$ cat config.mk
export PLATFORM = asap7
export DESIGN_NAME = pipe_adder_flat
export DESIGN_NICKNAME = d
export VERILOG_FILES = /design/src/rtl/pipe_adder_pkg.sv /design/src/rtl/pipe_adder_if.sv /design/src/rtl/pipe_adder_rca_chunk.sv /design/src/rtl/pipe_adder.sv /design/src/flat_wrapper.sv
export SDC_FILE = /design/constraint.sdc
export NUM_CORES = 1
export LEC_CHECK = 0
export BUFFER_PORTS_ARGS = -buffer_cell BUFx2_ASAP7_75t_R
export CAP_MARGIN = 20
export CORE_AREA = 0.5 0.5 16.6 16.8
export CORNER = BC
export DETAILED_ROUTE_END_ITERATION = 7
export DIE_AREA = 0 0 17.1 17.3
export GPL_ROUTABILITY_DRIVEN = 0
export MAX_ROUTING_LAYER = M5
export PLACE_DENSITY_LB_ADDON = 0.12
export SYNTH_ARGS = -nofsm -noshare
export SYNTH_HDL_FRONTEND = slang
export SYNTH_SLANG_ARGS = --single-unit
export TNS_END_PERCENT = 10
$ cat constraint.sdc
# times in ps, capacitances in fF
create_clock -name clk -period 500 [get_ports clk]
set_input_delay 75 -clock clk [delete_from_list [all_inputs] [get_ports clk]]
set_output_delay 75 -clock clk [all_outputs]
set_load 2 [all_outputs]
$ cat src/rtl/pipe_adder_pkg.sv
// pipe_adder_pkg: shared defaults and stage-count helper for pipe_adder.
// Optional feature macro used by this block: PIPE_ADDER_OVF_EN.
package pipe_adder_pkg;

    localparam int DEF_WIDTH = 32;
    localparam int DEF_CHUNK = 8;

    function automatic int stages_of(input int width, input int chunk);
        return width / chunk;
    endfunction

endpackage

$ cat src/rtl/pipe_adder_if.sv
// pipe_adder_if: operand/result handshake bundle for pipe_adder.
// ovf exists only when PIPE_ADDER_OVF_EN is defined.
interface pipe_adder_if
    import pipe_adder_pkg::*;
#(
    parameter int WIDTH = DEF_WIDTH
);

    logic             in_valid;
    logic             in_ready;
    logic [WIDTH-1:0] a;
    logic [WIDTH-1:0] b;
    logic             c_in;
    logic             out_valid;
    logic             out_ready;
    logic [WIDTH-1:0] s;
    logic             c_out;
`ifdef PIPE_ADDER_OVF_EN
    logic             ovf;
`endif

    modport master (
        output in_valid, a, b, c_in, out_ready,
        input  in_ready, out_valid, s, c_out
`ifdef PIPE_ADDER_OVF_EN
        , input ovf
`endif
    );

    modport slave (
        input  in_valid, a, b, c_in, out_ready,
        output in_ready, out_valid, s, c_out
`ifdef PIPE_ADDER_OVF_EN
        , output ovf
`endif
    );

endinterface

$ cat src/rtl/pipe_adder_rca_chunk.sv
// rca_chunk: combinational CHUNK-bit ripple-carry adder from full adders.
// One instance sits in each pipe_adder stage.
module rca_chunk
    import pipe_adder_pkg::*;
#(
    parameter int CHUNK = DEF_CHUNK
) (
    input  logic [CHUNK-1:0] a,
    input  logic [CHUNK-1:0] b,
    input  logic             c_in,
    output logic [CHUNK-1:0] s,
    output logic             c_out
);

    logic [CHUNK:0] c;

    assign c[0] = c_in;

    for (genvar i = 0; i < CHUNK; i++) begin : g_fa
        assign s[i]   = a[i] ^ b[i] ^ c[i];
        assign c[i+1] = (a[i] & b[i]) | (c[i] & (a[i] ^ b[i]));
    end

    assign c_out = c[CHUNK];

endmodule

$ cat src/rtl/pipe_adder.sv
// pipe_adder: skewed carry-pipelined adder, one CHUNK-bit ripple per stage.
// Define PIPE_ADDER_OVF_EN to add the signed-overflow output ovf.
module pipe_adder
    import pipe_adder_pkg::*;
#(
    parameter int WIDTH = DEF_WIDTH,
    parameter int CHUNK = DEF_CHUNK
) (
    input  logic        clk,
    input  logic        rst_n,
    pipe_adder_if.slave bus
);

    localparam int STAGES = stages_of(WIDTH, CHUNK);

    if ((WIDTH % CHUNK) != 0 || STAGES < 1) begin : g_bad_cfg
        $error("pipe_adder: WIDTH must be a positive multiple of CHUNK");
    end

    logic adv;

    assign adv          = !bus.out_valid || bus.out_ready;
    assign bus.in_ready = adv;

    for (genvar k = 0; k < STAGES; k++) begin : g_stg
        localparam int LO = k * CHUNK;
        localparam int HI = LO + CHUNK;

        // Unconsumed operand bits arriving at this stage
        logic [WIDTH-1:LO] a_src;
        logic [WIDTH-1:LO] b_src;
        logic              c_src;
        logic              v_src;
        logic [CHUNK-1:0]  cs;
        logic              co;
        logic [HI-1:0]     s_d;
        logic [HI-1:0]     s_q;
        logic              c_q;
        logic              v_q;
`ifdef PIPE_ADDER_OVF_EN
        logic              sa_src;
        logic              sb_src;
`endif

        if (k == 0) begin : g_in
            assign a_src = bus.a;
            assign b_src = bus.b;
            assign c_src = bus.c_in;
            assign v_src = bus.in_valid;
            assign s_d   = cs;
`ifdef PIPE_ADDER_OVF_EN
            assign sa_src = bus.a[WIDTH-1];
            assign sb_src = bus.b[WIDTH-1];
`endif
        end else begin : g_in
            assign a_src = g_stg[k-1].g_op.a_q;
            assign b_src = g_stg[k-1].g_op.b_q;
            assign c_src = g_stg[k-1].c_q;
            assign v_src = g_stg[k-1].v_q;
            assign s_d   = {cs, g_stg[k-1].s_q};
`ifdef PIPE_ADDER_OVF_EN
            assign sa_src = g_stg[k-1].g_op.sa_q;
            assign sb_src = g_stg[k-1].g_op.sb_q;
`endif
        end

        rca_chunk #(
            .CHUNK (CHUNK)
        ) u_rca (
            .a     (a_src[HI-1:LO]),
            .b     (b_src[HI-1:LO]),
            .c_in  (c_src),
            .s     (cs),
            .c_out (co)
        );

        // Register valid, completed sum chunks and carry; freeze on stall
        always_ff @(posedge clk or negedge rst_n) begin
            if (!rst_n) begin
                v_q <= 1'b0;
                s_q <= '0;
                c_q <= 1'b0;
            end else if (adv) begin
                v_q <= v_src;
                s_q <= s_d;
                c_q <= co;
            end
        end

        if (k < STAGES - 1) begin : g_op
            logic [WIDTH-1:HI] a_q;
            logic [WIDTH-1:HI] b_q;
`ifdef PIPE_ADDER_OVF_EN
            logic              sa_q;
            logic              sb_q;

            // Carry operand sign bits toward the overflow stage
            always_ff @(posedge clk or negedge rst_n) begin
                if (!rst_n) begin
                    sa_q <= 1'b0;
                    sb_q <= 1'b0;
                end else if (adv) begin
                    sa_q <= sa_src;
                    sb_q <= sb_src;
                end
            end
`endif

            // Pass the not-yet-added operand chunks down the skew
            always_ff @(posedge clk or negedge rst_n) begin
                if (!rst_n) begin
                    a_q <= '0;
                    b_q <= '0;
                end else if (adv) begin
                    a_q <= a_src[WIDTH-1:HI];
                    b_q <= b_src[WIDTH-1:HI];
                end
            end
        end

`ifdef PIPE_ADDER_OVF_EN
        if (k == STAGES - 1) begin : g_ovf
            logic ovf_q;

            // Signed overflow registered alongside the final sum chunk
            always_ff @(posedge clk or negedge rst_n) begin
                if (!rst_n) begin
                    ovf_q <= 1'b0;
                end else if (adv) begin
                    ovf_q <= (sa_src == sb_src) && (cs[CHUNK-1] != sa_src);
                end
            end
        end
`endif
    end

    assign bus.out_valid = g_stg[STAGES-1].v_q;
    assign bus.s         = g_stg[STAGES-1].s_q;
    assign bus.c_out     = g_stg[STAGES-1].c_q;
`ifdef PIPE_ADDER_OVF_EN
    assign bus.ovf       = g_stg[STAGES-1].g_ovf.ovf_q;
`endif

endmodule

$ cat src/flat_wrapper.sv
// flat-port wrapper written by rule: the top's interface ports become plain ports
module pipe_adder_flat import pipe_adder_pkg::*;
#(
    parameter int WIDTH = DEF_WIDTH,
    parameter int CHUNK = DEF_CHUNK
)
  (clk, rst_n, bus_in_valid, bus_a, bus_b, bus_c_in, bus_out_ready, bus_in_ready, bus_out_valid, bus_s, bus_c_out);
  pipe_adder_if #(.WIDTH(WIDTH)) bus_i ();
  input  logic clk;
  input  logic rst_n;
  input wire logic [$bits(bus_i.in_valid)-1:0] bus_in_valid;
  input wire logic [$bits(bus_i.a)-1:0] bus_a;
  input wire logic [$bits(bus_i.b)-1:0] bus_b;
  input wire logic [$bits(bus_i.c_in)-1:0] bus_c_in;
  input wire logic [$bits(bus_i.out_ready)-1:0] bus_out_ready;
  output wire logic [$bits(bus_i.in_ready)-1:0] bus_in_ready;
  output wire logic [$bits(bus_i.out_valid)-1:0] bus_out_valid;
  output wire logic [$bits(bus_i.s)-1:0] bus_s;
  output wire logic [$bits(bus_i.c_out)-1:0] bus_c_out;
  assign bus_i.in_valid = bus_in_valid;
  assign bus_i.a = bus_a;
  assign bus_i.b = bus_b;
  assign bus_i.c_in = bus_c_in;
  assign bus_i.out_ready = bus_out_ready;
  assign bus_in_ready = bus_i.in_ready;
  assign bus_out_valid = bus_i.out_valid;
  assign bus_s = bus_i.s;
  assign bus_c_out = bus_i.c_out;
  pipe_adder #(.WIDTH(WIDTH), .CHUNK(CHUNK)) u_core (.clk(clk), .rst_n(rst_n), .bus(bus_i));
endmodule
==> results of run 1 <==
## state kept, by name (all words and copies together), names as in the netlist
| name | count |
|---|---|
| u_core.bus.out_valid | 1 |
| u_core.bus.c_out | 1 |
| u_core.g_stg.v_q | 3 |
| u_core.g_stg.c_q | 3 |
| u_core.bus.s | 32 |
| u_core.g_stg.s_q | 48 |
| u_core.g_stg.g_op.a_q | 48 |
| u_core.g_stg.g_op.b_q | 48 |
## synth_stat cells
cell type	n	area share
DFFASRHQNx1	184	0.55
OA21x2	183	0.15
INVx1	146	0.050
OAI21x1	68	0.063
AOI21x1	66	0.061
AO21x1	49	0.034
BUFx2	38	0.022
FAx1	32	0.052
BUFx3	16	0.011
BUFx6f	5	0.0058
BUFx4f	1	0.00092
INVx2	1	0.00046
NAND2x1	1	0.00069
NOR2x2	1	0.0012
TIEHIx1	1	0.00035
## cells by family (layout without fill, tap and decap cells)
family,after synthesis,count (layout),share of synthesized area
AOI/OAI and AO/OA,366,366,0.3048
adders and majority gates,32,32,0.05159
and+or+nand+nor,2,2,0.001842
buffers and inverters,207,289,0.09051
DFF,184,184,0.5509
other,1,184,0.0003455
## power breakdown
group / leakage [nW] / total (mW) / internal [mW] / switching [mW]
Sequential: 22.2 / 1.05 / 0.905 / 0.146
Clock: 4.30 / 0.441 / 0.219 / 0.221
Combinational: 35.7 / 1.12 / 0.525 / 0.594
## stage by stage
stage | area (um^2) | power (mW) | hold WS, ps
floorplan | 134.6 | 2.049 | 37.89
global placement | 141.7 | 2.179 | 38.85
detailed placement | 141.7 | 2.189 | 39.46
CTS | 147.1 | 2.624 | 28.69
global route | 147.1 | 2.706 | 26.37
finish | 147.1 | 2.611 | 28.61
## worst register-to-register path, stage delays in order (launching register included)
cell and delay [ps]:
DFFASRHQNx1 40, INVx1 13, FAx1 20, INVx1 13
FAx1 17, INVx1 14, FAx1 19, INVx1 14
FAx1 18, INVx1 13, FAx1 17, INVx1 13
FAx1 18, INVx1 13, FAx1 17, INVx1 13
FAx1 34, OA21x2 17, AOI21x1 9
## metal layers
metal / track usage / up-vias / share of wire
M1: - / 2802 / -
M2: 0.2263 / 4480 / 0.40
M3: 0.1831 / 334 / 0.51
M4: 0.02164 / 83 / 0.060
M5: 0.02575 / 0 / 0.026
M6: - / 0 / 0
M7: - / - / 0
## cell type report
cell class | instances | area [um^2] | share of cell area
clock buffers | 20 | 3.689 | 0.02508
flip-flops and latches | 184 | 69.75 | 0.4743
well taps | 120 | 3.499 | 0.02379
tie cells | 184 | 8.048 | 0.05472
inverters | 147 | 6.444 | 0.04382
multi-input cells | 400 | 45.36 | 0.3084
repair buffers | 111 | 8.558 | 0.05819
clock inverters | 11 | 1.720 | 0.01170
## worst paths after layout
| path | startpoint | end | slack (ps) | cells after the start |
|---|---|---|---|---|
| max reg2reg | u_core.g_stg[1].g_op.a_q[16] | u_core.g_stg[2].s_q[23] | 149 | 18 |
| min reg2reg | u_core.g_stg[2].v_q | u_core.bus.out_valid | 37 | 1 |
| max | u_core.g_stg[1].g_op.a_q[16] | u_core.g_stg[2].s_q[23] | 149 | 18 |
| min | bus_b[30] | u_core.g_stg[0].g_op.b_q[30] | 29 | 3 |
| max in group asynchronous | rst_n | u_core.g_stg[1].g_op.a_q[28] | 317 | 2 |
| min in group asynchronous | rst_n | u_core.g_stg[2].s_q[14] | 35 | 1 |
==> reports/qor.yml, run 1 <==
detailed_routing:
  dr.first_iter.drc_count: 235
  viasPerCell: 6.541
  drc: 0
  detail_route.wl_per_cell_um: 1.828
  first_pass_iters: 4
  wl_m3_um: 1092
  vias: 7699
  wl_m2_um: 871
  detail-route-antenna-nets: 0
  finalWirelength_um: 2151
  wl_m4_um: 130
logic_synthesis:
  yosys_warnings: 1
  syn_area_um2: 126.6
  ys_ff_latch: 184
  synth-seq-area-share: 0.5509
  syn_area_per_cell_um2: 0.1599
  syn_inst: 792
  synth_cell_types: 15
clock_network:
  cts.sinks: 184
  cts_root_buffer: "BUFx4"
  cts_buffers: 17
  insertion_delay_ps: 66
  clk_pin_slew_worst_paths_ps: 16
  ctsHoldBuffers: 0
  cts_max_level: 4
  cts_resized: 0
  clockBufferDepth: 2
  postCtsSetupBuffers: 0
  tritoncts: "built"
worst_setup_path:
  crit_family: "adder cells"
  cp_num_buf_inv: 8
  crit_chain: "INVx1, FAx1, INVx1, FAx1, INVx1, FAx1, INVx1, FAx1, INVx1, FAx1, INVx1, FAx1, INVx1, FAx1, INVx1, FAx1, OA21x2, AOI21x1"
  setup.worst_path.start_class: "flip-flop"
  path_max_fanout: 2
  cp_slowest_stage_delay_ps: 40
  worstPathRequired_ps: 546
  cp-end-kind: "flip-flop"
  worstPathArrival_ps: 396
  critPathKind: "flip-flop to flip-flop"
  cp_slowest_cell: "DFFASRHQNx1"
floorplanning:
  die_area_um2: 295.8
  fp.dieW_um: 17.10
  coreArea_um2: 259.8
  die_h_um: 17.30
  initial_core_util: 0.4873
  io_pins: 104
  num_rows: 60
placed_design:
  place_ws_ps: 131.7
  dp_hpwl_um: 1333
  portBuffers: 103
  placedCellCount: 1146
pwr:
  irDropWorstVdd_v: 0.006566
  leakage_nw: 62.23
  power_density_mw_per_mm2: 17750
cells_and_area:
  n_antenna_cell: 0
  nets: 1146
  area_delta_synth_final_pct: 16.16
  layout_common_cells: "DFFASRHQNx1, TIEHIx1, OA21x2"
  fin_util: 0.5660
  nFillCells: 1427
  layout-drive-gt1-share: 0.3094
  final_cells: 1177
sta:
  drv_slew: 0
  finalSetupViolCount: 0
  finalClockSkew_ps: 5.855
  tns_ps: 0
  hold_violations: 0
  finalWorstSetupSlack_ps: 149.4
  timing.fmax_mhz: 2853
  worst_pin_slew_ps: 300.4
  rsz0062_at_grt: "no"
  fin_crit_ps: 350.6
  period_share: 0.7011
  slew_headroom: 0.06122
grt:
  grt_pass1_wl_um: 3574
  grtUsageTotal: 0.1203
  grt_max_degree: 127
  globalRouteOverflowTotal: 0
  grt_pass1_vias: 7208
flow_run:
  maxCapViolCount: 0
status:
  status: "completed"
min_path:
  min_path_type: "input port to flip-flop"
(Power assumes the default switching activity.)
==> run 2: changes to the inputs <==
- ABC_AREA: unset -> 1
- CORE_AREA: 0.5 0.5 16.6 16.8 -> 0.5 0.5 17.5 17.7
- DIE_AREA: 0 0 17.1 17.3 -> 0 0 18 18.2
- clock period: 500 -> 340 ps (I/O delays scaled with it)
==> reports/qor.yml, run 2 <==
detailed_routing:
  vias: 8717  # +13%
  wl_m4_um: 136  # +4.6%
  top_layer: "M5"
  detail_route.wl_per_cell_um: 1.536  # -16%
  finalWirelength_um: 2285  # +6.2%
  first_pass_iters: 2  # -2
  drc: 0  # unchanged
  viasPerCell: 5.858  # -10%
  dr.first_iter.drc_count: 212  # -9.8%
  detail-route-antenna-nets: 0  # unchanged
  wl_m2_um: 972  # +12%
  wl_m3_um: 1126  # +3.1%
floorplanning:
  initial_core_util: 0.4949  # +0.007575
  num_rows: 63  # +5.0%
  io_pins: 104  # unchanged
  coreArea_um2: 288.4  # +11%
  fp.dieW_um: 18  # +5.3%
  die_area_um2: 327.6  # +11%
  die_h_um: 18.20  # +5.2%
logic_synthesis:
  yosys_warnings: 1  # unchanged
  synth_cell_types: 11  # -4
  synth-seq-area-share: 0.4887  # -0.06224
  yosysTopAreaCellShare: 0.4887  # -0.06224
  syn_area_um2: 142.7  # +13%
  yosysTopAreaCell: "DFFASRHQNx1"
  ys_ff_latch: 184  # unchanged
  synth_common_cells: "NAND2x1, INVx1, OAI21x1, DFFASRHQNx1, BUFx2"
  synth_top_cells_by_area: "DFFASRHQNx1, OAI21x1, NAND2x1, INVx1, FAx1"
  synth-main-ff-cell: "DFFASRHQNx1"
  synth.most_common_cell: "NAND2x1"
  syn_inst: 1029  # +30%
  syn_area_per_cell_um2: 0.1387  # -13%
  synthArstFlopShare: 1.000  # unchanged
clock_network:
  insertion_delay_ps: 65  # about the same
  cts_max_level: 4  # unchanged
  tritoncts: "built"
  clk_pin_slew_worst_paths_ps: 15  # about the same
  cts_root_buffer: "BUFx4"
  clockBufferDepth: 2  # unchanged
  cts_buffers: 17  # unchanged
  cts.sinks: 184  # unchanged
worst_setup_path:
  path_max_fanout: 2  # unchanged
  worstPathArrival_ps: 387  # -10 ps
  critPathKind: "flip-flop to flip-flop"
  worstPathRequired_ps: 388  # -158 ps
  cp-end-kind: "flip-flop"
  setup.worst_path.start_class: "flip-flop"
  r2r_slack_ps: 1  # -148 ps
cells_and_area:
  regArea_um2: 69.75  # unchanged
  final_common_cell: "NAND2x1"
  final_cells: 1488  # +26%
  layout-drive-gt1-share: 0.1601  # -0.1493
  nets: 1450  # +27%
  area_delta_synth_final_pct: 18.97
  layout_common_cells: "NAND2x1, INVx1, OAI21x1"
  reg_top3: "u_core.g_stg.g_op.a_q x48, u_core.g_stg.g_op.b_q x48, u_core.g_stg.s_q x48"
  nFillCells: 1606  # +13%
  multi_input_area_um2: 57.27  # +26%
  n_antenna_cell: 0  # unchanged
min_path:
  min_path_type: "input port to flip-flop"
placed_design:
  dp_hpwl_um: 1563  # +17%
  placedCellCount: 1405  # +23%
  place_ws_ps: -7.684  # -139.4 ps
  portBuffers: 103  # unchanged
grt:
  grt_pass1_vias: 8121  # +13%
  grt_max_degree: 87  # -31%
  grt_pass1_wl_um: 3926  # +9.8%
  globalRouteOverflowTotal: 0  # unchanged
  grtUsageTotal: 0.1203  # about the same
sta:
  worst_pin_slew_ps: 257.4  # -43.01 ps
  finalWorstSetupSlack_ps: 1.493  # -147.9 ps
  tns_ps: 0  # unchanged
  period_share: 0.9956  # +0.2945
  slew_headroom: 0.1956  # +0.1344
  drv_slew: 0  # unchanged
  timing.fmax_mhz: 2954  # +3.6%
  rsz0062_at_grt: "yes"
  fin_crit_ps: 338.5  # -12.05 ps
  finalClockSkew_ps: 5.355  # -0.4998 ps
  hold_slack_ps: 5.506  # -23.10 ps
  finalSetupViolCount: 0  # unchanged
  hold_violations: 0  # unchanged
pwr:
  power_density_mw_per_mm2: 25060  # +41%
  irDropWorstVdd_v: 0.008169  # +24%
  leakage_nw: 74.09  # +19%
  total_power_mw: 4.256  # +63%
status:
  status: "completed"
flow_run:
  maxCapViolCount: 0  # unchanged
[run 2: metal layers]
| layer | up-vias | track usage |
|---|---|---|
| M1 | 3412 | - |
| M2 | 4879 | 0.2378 |
| M6 | 0 | - |
| M5 | 0 | 0.02090 |
| M7 | - | - |
| M4 | 64 | 0.01910 |
| M3 | 362 | 0.1786 |
[run 2: cell families (layout without fill, tap and decap cells)]
group	after synthesis	count (layout)	share of synthesized area
and+or+nand+nor	270	270	0.1659
DFF	184	184	0.4887
other	1	184	0.0003064
adders and majority gates	32	32	0.04576
AOI/OAI and AO/OA	232	232	0.1896
buffers and inverters	310	460	0.1098
[run 2: per-stage QoR]
stage	utilization	cell area, um^2
CTS	0.5887	169.8
floorplan	-	150.7
finish	0.5888	169.8
global placement	0.5537	159.7
detailed placement	0.5537	159.7
global route	0.5888	169.8
[run 2: final timing paths]
kind,endpoint,cells after the start,startpoint
setup / recovery,u_core.g_stg[1].s_q[15],19,u_core.g_stg[0].g_op.b_q[8]
hold / removal,u_core.g_stg[0].g_op.a_q[23],4,bus_a[23]
setup reg to reg,u_core.g_stg[1].s_q[15],19,u_core.g_stg[0].g_op.b_q[8]
hold reg to reg,u_core.bus.out_valid,1,u_core.g_stg[2].v_q
max in group asynchronous,u_core.g_stg[2].s_q[10],3,rst_n
min in group asynchronous,u_core.g_stg[0].g_op.a_q[28],2,rst_n
[run 2: cell type report]
cell class | count | area share
Tap cell | 126 | 0.02164
Inverter | 249 | 0.06465
Timing Repair Buffer | 179 | 0.08122
Clock inverter | 12 | 0.01348
Clock buffer | 20 | 0.02361
Sequential cell | 184 | 0.4108
Tie cell | 184 | 0.04739
Multi-Input combinational cell | 534 | 0.3373
[run 2: worst max-delay path, cell delays in order (launching register included)]
cell         delay (ps)
DFFASRHQNx1          44
INVx1                12
FAx1                 17
INVx1                13
FAx1                 17
INVx1                12
FAx1                 17
INVx1                12
FAx1                 17
INVx1                12
FAx1                 16
INVx1                12
FAx1                 17
INVx1                12
FAx1                 17
INVx1                12
FAx1                 30
INVx1                12
OAI21x1              10
NAND2x1              13
[run 2: repair_timing]
action / CTS / global route
endpoints found under the setup margin: 3 / 3
gates resized for setup: 4 / 1
setup buffers: 1 / 0
pin swaps: 21 / 2
hold endpoints to repair: 60 / 0
hold buffers: 50 / 0
[run 2: report_power, final]
part           internal [mW]  switching (mW)
sequential              1.31           0.140
combinational          0.719            1.39
clock                  0.358           0.338
total                   2.39            1.87
==> run 3: changes to the inputs <==
--- a/config.mk
+++ b/config.mk
@@ -11,4 +11,5 @@
 export CORE_AREA = 0.5 0.5 17.5 17.7
 export CORNER = BC
+export CTS_BUF_LIST = BUFx4_ASAP7_75t_R BUFx8_ASAP7_75t_R
 export DETAILED_ROUTE_END_ITERATION = 7
 export DIE_AREA = 0 0 18 18.2
==> constraint.sdc (replaced) <==
# times in ps, capacitances in fF
create_clock -name clk -period 340 [get_ports clk]
set_input_delay 51 -clock clk [delete_from_list [all_inputs] [get_ports clk]]
set_output_delay 51 -clock clk [all_outputs]
set_load 0.5 [all_outputs]
==> reports/qor.yml, run 3 (same netlist as run 2, synthesis figures left out) <==
sta:
  finalClockSkew_ps: 5.612  # +0.2572 ps
  finalSetupViolCount: 0  # unchanged
  finalWorstSetupSlack_ps: 1.902  # +0.4084 ps
  timing.fmax_mhz: 2958  # +0.12%
  drv_slew: 0  # unchanged
  worst_pin_slew_ps: 219.6  # -37.80 ps
  hold_violations: 0  # unchanged
  slew_headroom: 0.3137  # +0.1181
  fin_crit_ps: 338.1  # -0.4084 ps
  rsz0062_at_grt: "yes"
  period_share: 0.9944  # -0.001201
pwr:
  switching_power_mw: 1.784  # -4.6%
  clkPwrFrac: 0.142  # -0.022
  total_power_mw: 4.108  # -3.5%
  p_sw_frac: 0.4342  # -0.005216
  leakage_nw: 73.09  # -1.4%
  power_density_mw_per_mm2: 24470  # -2.4%
  p_seq_frac: 0.352  # +0.012
  irDropWorstVdd_v: 0.008383  # +2.6%
  internal-power_mw: 2.324  # -2.6%
  power_frac_comb: 0.506  # +0.010
worst_setup_path:
  crit_family: "adder cells"
  cp-end-kind: "flip-flop"
  crit_chain: "INVx1, FAx1, INVx1, FAx1, INVx1, FAx1, INVx1, FAx1, INVx1, FAx1, INVx1, FAx1, INVx1, FAx1, INVx1, FAx1, INVx1, OAI21x1, NAND2x1"
  setup.worst_path.start_class: "flip-flop"
  cp_slowest_cell: "DFFASRHQNx1"
  cp_slowest_stage_delay_ps: 44  # about the same
  crit_top_cell: "INVx1"
  critPathKind: "flip-flop to flip-flop"
  cp_num_buf_inv: 9  # unchanged
  worstPathRequired_ps: 385  # -3 ps
  worstPathArrival_ps: 383  # -3 ps
  path_max_fanout: 2  # unchanged
cells_and_area:
  final_common_cell: "NAND2x1"
  area_delta_synth_final_pct: 17.62
  final_cells: 1483  # -0.34%
  reg_top3: "u_core.g_stg.g_op.a_q x48, u_core.g_stg.g_op.b_q x48, u_core.g_stg.s_q x48"
  multi_input_area_um2: 57.27  # unchanged
  layout_common_cells: "NAND2x1, INVx1, OAI21x1"
  regArea_um2: 69.75  # unchanged
  layout-drive-gt1-share: 0.1570  # -0.003095
  fin_util: 0.5821  # -0.006673
  nets: 1447  # -0.21%
  nFillCells: 1639  # +2.1%
  n_antenna_cell: 0  # unchanged
detailed_routing:
  wl_m4_um: 120  # -12%
  viasPerCell: 5.811  # -0.81%
  vias: 8617  # -1.1%
  first_pass_iters: 3  # +1
  wl_m2_um: 963  # -0.93%
  wl_m3_um: 1105  # -1.9%
  detail-route-antenna-nets: 0  # unchanged
  drc: 0  # unchanged
  dr.first_iter.drc_count: 224  # +5.7%
  detail_route.wl_per_cell_um: 1.504  # -2.0%
  finalWirelength_um: 2231  # -2.4%
floorplanning:
  fp.dieW_um: 18  # unchanged
  io_pins: 104  # unchanged
  coreArea_um2: 288.4  # unchanged
  die_area_um2: 327.6  # unchanged
  die_h_um: 18.20  # unchanged
  initial_core_util: 0.4949  # unchanged
  num_rows: 63  # unchanged
clock_network:
  insertion_delay_ps: 61  # -4 ps
  cts.sinks: 184  # unchanged
  clockBufferDepth: 2  # unchanged
  tritoncts: "built"
  cts_root_buffer: "BUFx4"
  cts_max_level: 4  # unchanged
  clk_pin_slew_worst_paths_ps: 18  # +2 ps
  cts_buffers: 17  # unchanged
grt:
  globalRouteOverflowTotal: 0  # unchanged
  grt_pass1_wl_um: 3889  # -0.94%
  grt_pass1_vias: 8330  # +2.6%
  grtUsageTotal: 0.1191  # -0.001201
  grt_max_degree: 97  # +11%
placed_design:
  portBuffers: 103  # unchanged
  dp_hpwl_um: 1551  # -0.75%
  place_ws_ps: -6.006  # +1.678 ps
  placedCellCount: 1403  # -0.14%
status:
  status: "completed"
min_path:
  min_path_type: "input port to asynchronous set/reset pin"
flow_run:
  maxCapViolCount: 0  # unchanged
==> run 3: timing repair <==
item / CTS / global route
pin swaps: 16 / 1
resized for setup: 4 / 1
endpoints found under the setup margin: 3 / 3
hold buffers: 48 / 1
hold endpoints to repair: 48 / 1
setup buffers: 1 / 0
==> run 3: path summary, 6_finish.rpt <==
kind	startpoint	end	slack, ps	cells after the start
max in group asynchronous	rst_n	u_core.bus.s[5]	246	2
hold / removal	rst_n	u_core.g_stg[0].g_op.a_q[28]	4	1
hold reg to reg	u_core.g_stg[0].g_op.a_q[23]	u_core.g_stg[0].g_op.a_q[23]	38	1
setup / recovery	u_core.g_stg[0].g_op.a_q[8]	u_core.g_stg[1].s_q[15]	2	19
setup reg to reg	u_core.g_stg[0].g_op.a_q[8]	u_core.g_stg[1].s_q[15]	2	19
min in group clk	bus_b[8]	u_core.g_stg[0].g_op.b_q[8]	9	4
==> run 3: per-stage QoR <==
step | setup TNS [ps] | cell area (um^2) | hold slack [ps]
after floorplan | 0 | 150.7 | 34.10
after global placement | -8.165 | 159.8 | 36.55
after detailed placement | -17.57 | 159.8 | 37.13
after CTS | 0 | 167.8 | 0.09776
after global routing | -44.85 | 167.9 | 3.137
final | 0 | 167.9 | 4.203
==> run 3: layout make-up <==
class                      instances  area share
multi-input combinational        534      0.3411
clock inverter                     9    0.004690
clock buffer                      21     0.02145
tap                              126     0.02188
timing repair buffer             176     0.08207
sequential                       184      0.4155
inverter                         249     0.06539
tie                              184     0.04794
==> run 3: power by group through the flow <==
| stage | clock (mW) | combinational, mW | sequential, mW |
|---|---|---|---|
| 2_1_floorplan | 0 | 1.80 | 1.45 |
| 3_3_place_gp | 0 | 2.06 | 1.46 |
| 3_5_place_dp | 0 | 2.08 | 1.47 |
| 4_1_cts | 0.591 | 2.09 | 1.45 |
| 5_1_grt | 0.614 | 2.21 | 1.46 |
| 6_report | 0.583 | 2.08 | 1.45 |
==> run 3: metal layers <==
metal	global-route usage	vias to the layer above	share of wire
M7	-	-	0
M6	-	0	0
M5	0.01988	0	0.018
M4	0.01838	60	0.054
M3	0.1797	307	0.50
M2	0.2329	4845	0.43
M1	-	3405	-
